## src/rtl/video_timing_gen_if.sv

```systemverilog
// Raster timing bundle between video_timing_gen (master) and its consumers (slave).
// The consumer owns the clock enable; everything else flows out of the generator.
interface video_timing_gen_if;
  logic        en;
  logic [9:0]  x;
  logic [9:0]  y;
  logic        hsync;
  logic        vsync;
  logic        de;
  logic        line_start;
  logic        frame_start;
  logic [15:0] frame_cnt;

  modport master (
    input  en,
    output x, y, hsync, vsync, de, line_start, frame_start, frame_cnt
  );

  modport slave (
    output en,
    input  x, y, hsync, vsync, de, line_start, frame_start, frame_cnt
  );
endinterface

```

## src/rtl/video_timing_gen.sv

```systemverilog
// Parameterised raster timing generator: undelayed x/y counters plus sync/DE/strobes
// delayed by 1+DELAY cycles. Define VTG_FRAME_CNT_EN to build the 16-bit frame counter.
module video_timing_gen #(
  parameter int H_ACTIVE = 640,
  parameter int H_FP     = 16,
  parameter int H_SYNC   = 96,
  parameter int H_BP     = 48,
  parameter int V_ACTIVE = 480,
  parameter int V_FP     = 10,
  parameter int V_SYNC   = 2,
  parameter int V_BP     = 33,
  parameter int H_POL    = 0,
  parameter int V_POL    = 0,
  parameter int DELAY    = 1
) (
  input  logic                pixclk,
  input  logic                rst_n,
  video_timing_gen_if.master  vid
);

  localparam int H_TOTAL  = H_ACTIVE + H_FP + H_SYNC + H_BP;
  localparam int V_TOTAL  = V_ACTIVE + V_FP + V_SYNC + V_BP;
  localparam int HS_START = H_ACTIVE + H_FP;
  localparam int HS_END   = HS_START + H_SYNC;
  localparam int VS_START = V_ACTIVE + V_FP;
  localparam int VS_END   = VS_START + V_SYNC;

  localparam logic [9:0] H_LAST = 10'(H_TOTAL - 1);
  localparam logic [9:0] V_LAST = 10'(V_TOTAL - 1);
  localparam logic       H_ACT_LVL = (H_POL != 0);
  localparam logic       V_ACT_LVL = (V_POL != 0);

  if (H_TOTAL > 1024) begin : g_bad_h_total
    $error("video_timing_gen: H_TOTAL exceeds 1024");
  end
  if (V_TOTAL > 1024) begin : g_bad_v_total
    $error("video_timing_gen: V_TOTAL exceeds 1024");
  end
  if (DELAY < 0 || DELAY > 15) begin : g_bad_delay
    $error("video_timing_gen: DELAY must be 0..15");
  end

  typedef struct packed {
    logic hs;
    logic vs;
    logic de;
    logic ls;
    logic fs;
  } tim_t;

  localparam tim_t TIM_IDLE = '{hs: ~H_ACT_LVL, vs: ~V_ACT_LVL, de: 1'b0, ls: 1'b0, fs: 1'b0};

  logic [9:0] x_q, x_d;
  logic [9:0] y_q, y_d;
  tim_t       tim_d;
  tim_t       pipe_q [0:DELAY];

  // Raster counters: y only advances on the x wrap.
  always_comb begin
    x_d = x_q;
    y_d = y_q;
    if (vid.en) begin
      if (x_q == H_LAST) begin
        x_d = '0;
        y_d = (y_q == V_LAST) ? '0 : y_q + 10'd1;
      end else begin
        x_d = x_q + 10'd1;
      end
    end
  end

  always_ff @(posedge pixclk or negedge rst_n) begin
    if (!rst_n) begin
      x_q <= '0;
      y_q <= '0;
    end else begin
      x_q <= x_d;
      y_q <= y_d;
    end
  end

  // Decode of the current coordinate; registered into pipe_q[0].
  always_comb begin
    tim_d    = TIM_IDLE;
    tim_d.de = ({1'b0, x_q} < 11'(H_ACTIVE)) && ({1'b0, y_q} < 11'(V_ACTIVE));
    tim_d.hs = (({1'b0, x_q} >= 11'(HS_START)) && ({1'b0, x_q} < 11'(HS_END)))
               ? H_ACT_LVL : ~H_ACT_LVL;
    tim_d.vs = (({1'b0, y_q} >= 11'(VS_START)) && ({1'b0, y_q} < 11'(VS_END)))
               ? V_ACT_LVL : ~V_ACT_LVL;
    tim_d.ls = (x_q == 10'd0);
    tim_d.fs = (x_q == 10'd0) && (y_q == 10'd0);
  end

  // Stage 0 plus DELAY further stages; en freezes the whole line so pulses never stretch.
  always_ff @(posedge pixclk or negedge rst_n) begin
    if (!rst_n) begin
      for (int i = 0; i <= DELAY; i++) begin
        pipe_q[i] <= TIM_IDLE;
      end
    end else if (vid.en) begin
      pipe_q[0] <= tim_d;
      for (int i = 1; i <= DELAY; i++) begin
        pipe_q[i] <= pipe_q[i-1];
      end
    end
  end

  assign vid.x           = x_q;
  assign vid.y           = y_q;
  assign vid.hsync       = pipe_q[DELAY].hs;
  assign vid.vsync       = pipe_q[DELAY].vs;
  assign vid.de          = pipe_q[DELAY].de;
  assign vid.line_start  = pipe_q[DELAY].ls;
  assign vid.frame_start = pipe_q[DELAY].fs;

`ifdef VTG_FRAME_CNT_EN
  logic [15:0] frame_cnt_q, frame_cnt_d;
  logic        fs_next;

  // Look one stage ahead so the count changes on the same edge frame_start appears.
  if (DELAY == 0) begin : g_fs_next_d0
    assign fs_next = tim_d.fs;
  end else begin : g_fs_next_dn
    assign fs_next = pipe_q[DELAY-1].fs;
  end

  always_comb begin
    frame_cnt_d = frame_cnt_q;
    if (vid.en && fs_next) begin
      frame_cnt_d = frame_cnt_q + 16'd1;
    end
  end

  always_ff @(posedge pixclk or negedge rst_n) begin
    if (!rst_n) begin
      frame_cnt_q <= '0;
    end else begin
      frame_cnt_q <= frame_cnt_d;
    end
  end

  assign vid.frame_cnt = frame_cnt_q;
`else
  assign vid.frame_cnt = '0;
`endif

endmodule

```

## src/flat_wrapper.sv

```systemverilog
// flat-port wrapper written by rule: the top's interface ports become plain ports
module video_timing_gen_flat 
#(
  parameter int H_ACTIVE = 640,
  parameter int H_FP     = 16,
  parameter int H_SYNC   = 96,
  parameter int H_BP     = 48,
  parameter int V_ACTIVE = 480,
  parameter int V_FP     = 10,
  parameter int V_SYNC   = 2,
  parameter int V_BP     = 33,
  parameter int H_POL    = 0,
  parameter int V_POL    = 0,
  parameter int DELAY    = 1
)
  (pixclk, rst_n, vid_en, vid_x, vid_y, vid_hsync, vid_vsync, vid_de, vid_line_start, vid_frame_start, vid_frame_cnt);
  video_timing_gen_if vid_i ();
  input  logic pixclk;
  input  logic rst_n;
  input wire logic [$bits(vid_i.en)-1:0] vid_en;
  output wire logic [$bits(vid_i.x)-1:0] vid_x;
  output wire logic [$bits(vid_i.y)-1:0] vid_y;
  output wire logic [$bits(vid_i.hsync)-1:0] vid_hsync;
  output wire logic [$bits(vid_i.vsync)-1:0] vid_vsync;
  output wire logic [$bits(vid_i.de)-1:0] vid_de;
  output wire logic [$bits(vid_i.line_start)-1:0] vid_line_start;
  output wire logic [$bits(vid_i.frame_start)-1:0] vid_frame_start;
  output wire logic [$bits(vid_i.frame_cnt)-1:0] vid_frame_cnt;
  assign vid_i.en = vid_en;
  assign vid_x = vid_i.x;
  assign vid_y = vid_i.y;
  assign vid_hsync = vid_i.hsync;
  assign vid_vsync = vid_i.vsync;
  assign vid_de = vid_i.de;
  assign vid_line_start = vid_i.line_start;
  assign vid_frame_start = vid_i.frame_start;
  assign vid_frame_cnt = vid_i.frame_cnt;
  video_timing_gen #(.H_ACTIVE(H_ACTIVE), .H_FP(H_FP), .H_SYNC(H_SYNC), .H_BP(H_BP), .V_ACTIVE(V_ACTIVE), .V_FP(V_FP), .V_SYNC(V_SYNC), .V_BP(V_BP), .H_POL(H_POL), .V_POL(V_POL), .DELAY(DELAY)) u_core (.pixclk(pixclk), .rst_n(rst_n), .vid(vid_i));
endmodule
```

## config.mk

```make
export PLATFORM = ihp-sg13g2
export DESIGN_NAME = video_timing_gen_flat
export DESIGN_NICKNAME = d
export VERILOG_FILES = /design/src/rtl/video_timing_gen_if.sv /design/src/rtl/video_timing_gen.sv /design/src/flat_wrapper.sv
export SDC_FILE = /design/constraint.sdc
export NUM_CORES = 1
export LEC_CHECK = 0
export BUFFER_PORTS_ARGS = -buffer_cell sg13g2_buf_1
export CORE_MARGIN = 20
export CORE_UTILIZATION = 40
export DETAILED_ROUTE_END_ITERATION = 8
export HOLD_SLACK_MARGIN = 0.02
export PLACE_DENSITY = 0.76
export SLEW_MARGIN = 10
export SYNTH_ARGS = -nofsm -noshare
export SYNTH_HDL_FRONTEND = slang
export SYNTH_SLANG_ARGS = --single-unit
```

## constraint.sdc

```tcl
create_clock -name pixclk -period 1.2 [get_ports pixclk]
set_input_delay 0.12 -clock pixclk [delete_from_list [all_inputs] [get_ports pixclk]]
set_output_delay 0.12 -clock pixclk [all_outputs]
set_load 0.02 [all_outputs]
```

==> results.yml <==
outcome:
  status: "finished clean"
routing:
  firstDrtPassIters: 4
  wl_metal2_um: 3010
  drcViolationCount: 0
  metal4_wirelength_um: 47
  wl_per_cell_um: 24.3
  drt_wl_total_um: 5320
  metal3WireLength_um: 2260
  vias_per_cell: 5.54
  postRouteAntennaNets: 0
  drt_iter0_markers: 50
  vias: 1213
placed_design:
  place.gp.congestion: 0.535
  dp_slack_ps: 23.2
  place_area_sq_um: 3130
  hpwl_um: 4250
  port_buffers: 27
cts:
  root_buffer: "buf_4"
  cts_tree: "done"
  cts_made_buffers: 9
  cts_buffer_depth: 2
  clk_pin_slew_ps: 40
  cts_num_sinks: 30
  postCtsHoldBufs: 0
  clk_latency_ps: 220
  htree_levels: 3
grt:
  overflow: 0
  grtUsagemetal4_pct: 0
  grt.total_usage_pct: 5.17
  use_metal2_pct: 13.3
  grt_pass1_vias: 1289
  grt_pass1_wl_um: 8450
  antenna_found_initial: 0
  grt.busiest_layer: "Metal2"
  grt_start_max_net_pins: 9
  metal3_usage_pct: 8.00
final_layout:
  fin_util_pct: 49.8
  num-nets-final: 222
  seqCellArea_sq_um: 1470
  drive_gt1_share_pct: 8.22
  diodes: 0
  multi_input_area_sq_um: 1090
  syn_to_final_growth_pct: 18.5
  n_fill_cell: 396
  final_design_area_no_fill_sq_um: 3280
sta:
  setup-tns-final_ps: 0
  max-slew-margin-rel_pct: 89.9
  hold_violations: 0
  fin_crit_sh_pct: 91.6
  tightest_slew_ps: 254
  timing.fmax_mhz: 909
  setup_viol: 0
  slew_viol_final: 0
  fanout_violations: 0
  worst_slack_ps: 100
  post-route-min-period_ps: 1100
  rsz0062_at_grt: "false"
  clock_skew_ps: 5.50
synth:
  yosysTopAreaCell: "dfrbpq_1"
  syn_inst: 160
  netlist_area_sq_um: 2770
  ys_warn_count: 1
  yosysUniqueCellTypes: 26
  seq_area_frac_synth_pct: 53.0
  ys_seq_elements: 30
  synth.avg_cell_area_sq_um: 17.3
  ys_top_cells_by_area: "dfrbpq_1, xnor2_1, buf_1, nand4_1, o21ai_1"
  yosysTopAreaCellShare_pct: 53.0
worst_setup_path:
  end_kind: "flip-flop"
  crit_chain: "buf_2, and4_2, nand4_1, buf_2, or3_1, a21oi_1"
  cp_slowest_cell: "and4_2"
  reg2reg_slack_ps: 100
  slowest_delay_ps: 220
  critPathMaxFanout: 6
  cp_data_arrival_time_ps: 1190
  cpMostUsedCell: "buf_2"
  crit_required_ps: 1290
  cp-start-kind: "flip-flop"
  crit_type: "flip-flop to flip-flop"
run:
  maxCapViolations: 0
floorplanning:
  fp.dieH_um: 123
  rows: 21
  ios: 44
  core_area_sq_um: 6590
  taps: 0
  die_w_um: 123
  start_util_pct: 42.0
  dieArea_sq_um: 15200
worst_hold_path:
  hp-class: "primary input to async pin"
power_and_ir_drop:
  p_total_mw: 2.57
  p_leak_nw: 216
  ir_drop_uv: 5640
  power_density_nw_per_um2: 781
## path summary, 6_finish.rpt
check,startpoint,end,depth (start not counted)
max,u_core.vid.x[0],u_core.vid.y[3],6
min,rst_n,u_core.vid.x[8],1
max reg2reg,u_core.vid.x[0],u_core.vid.y[3],6
min reg2reg,u_core.pipe_q[6],u_core.pipe_q[6],2
max in group asynchronous,rst_n,u_core.vid.y[4],3
min in group pixclk,vid_en,u_core.vid.x[0],3
## synth_stat cells
| cell type | number |
|---|---|
| nor4_2 | 1 |
| nor3_1 | 2 |
| nand3b_1 | 1 |
| nand2b_1 | 1 |
| nor3_2 | 1 |
| nand3_1 | 11 |
| inv_1 | 9 |
| buf_1 | 19 |
| nor4_1 | 6 |
| dfrbpq_1 | 30 |
| nand2_1 | 11 |
| xnor2_1 | 12 |
| xor2_1 | 2 |
| a21o_1 | 3 |
| and4_1 | 3 |
| or3_1 | 4 |
| mux2_1 | 4 |
| and3_1 | 2 |
| nor2_1 | 3 |
| a21oi_1 | 4 |
| and2_1 | 4 |
| tielo | 1 |
| buf_2 | 2 |
| nand4_1 | 11 |
| or2_1 | 1 |
| o21ai_1 | 12 |
## per-layer routing
layer / up-vias / part of all wire, %
Metal1: 674 / -
Metal5: - / 0
Metal2: 526 / 57
Metal4: 0 / 0.88
Metal3: 13 / 43
## stage by stage
step / cells / hold slack, ps
2_1_floorplan: 175 / 217
3_5_place_dp: 207 / 286
3_3_place_gp: 207 / 278
5_1_grt: 219 / 189
4_1_cts: 218 / 189
6_report: 219 / 183
## worst max-delay path, delay by kind of cell (launching register included)
family	cells	cell delay [ps]
flip-flops	1	180
buffers and inverters	2	240
AO/OA/AOI/OAI	1	80
AND/OR/NAND/NOR	3	470
## registers in the layout, summed over array words and instances (netlist names)
register and flops:
u_core.vid.x 10, u_core.vid.y 10, u_core.pipe_q 5, u_core.vid.de 1, u_core.vid.frame_start 1, u_core.vid.hsync 1, u_core.vid.line_start 1, u_core.vid.vsync 1
## cell families (layout without fill, tap and decap cells)
kind of cell           count (synthesis)  count (layout)  share of synthesized area [%]
AO/OA/AOI/OAI                         19              19                           6.61
XOR/XNOR                              14              14                           7.33
buffers and inverters                 30              74                           7.40
flip-flops                            30              30                           53.0
multiplexers                           4               4                           2.62
other                                  1              16                          0.262
AND/OR/NAND/NOR                       62              62                           22.7
## final cells by class
class | instances | share of cell area [%]
Sequential cell | 30 | 44.8
Multi-Input combinational cell | 99 | 33.2
Timing Repair Buffer | 54 | 12.7
Clock buffer | 9 | 3.98
Tie cell | 16 | 3.54
Inverter | 9 | 1.49
Clock inverter | 2 | 0.331
## where the power goes
| group | switching (mW) | internal [mW] |
|---|---|---|
| registers | 0.0734 | 1.50 |
| logic | 0.299 | 0.184 |
| clock network | 0.230 | 0.278 |
| total | 0.602 | 1.96 |
## timing repair
item | in CTS | in global routing
resized for setup | 0 | 4
endpoints found under the setup margin | 0 | 5
setup buffers | 0 | 1
## cell usage in the layout, fill, tap and decap left out, drive strengths merged
cell type,netlist,final
buf,21,63
dfrbpq,30,30
tielo,1,16
xnor2,12,12
o21ai,12,12
inv,9,11
nand4,11,11
nand3,11,11
nand2,11,11
nor4,7,7
and2,4,4
mux2,4,4
or3,4,4
a21oi,4,4
nor2,3,3
a21o,3,3
and4,3,3
nor3,3,3
xor2,2,2
and3,2,2
or2,1,1
nand3b,1,1
nand2b,1,1
Note: power is estimated with default switching activity, not from simulation.
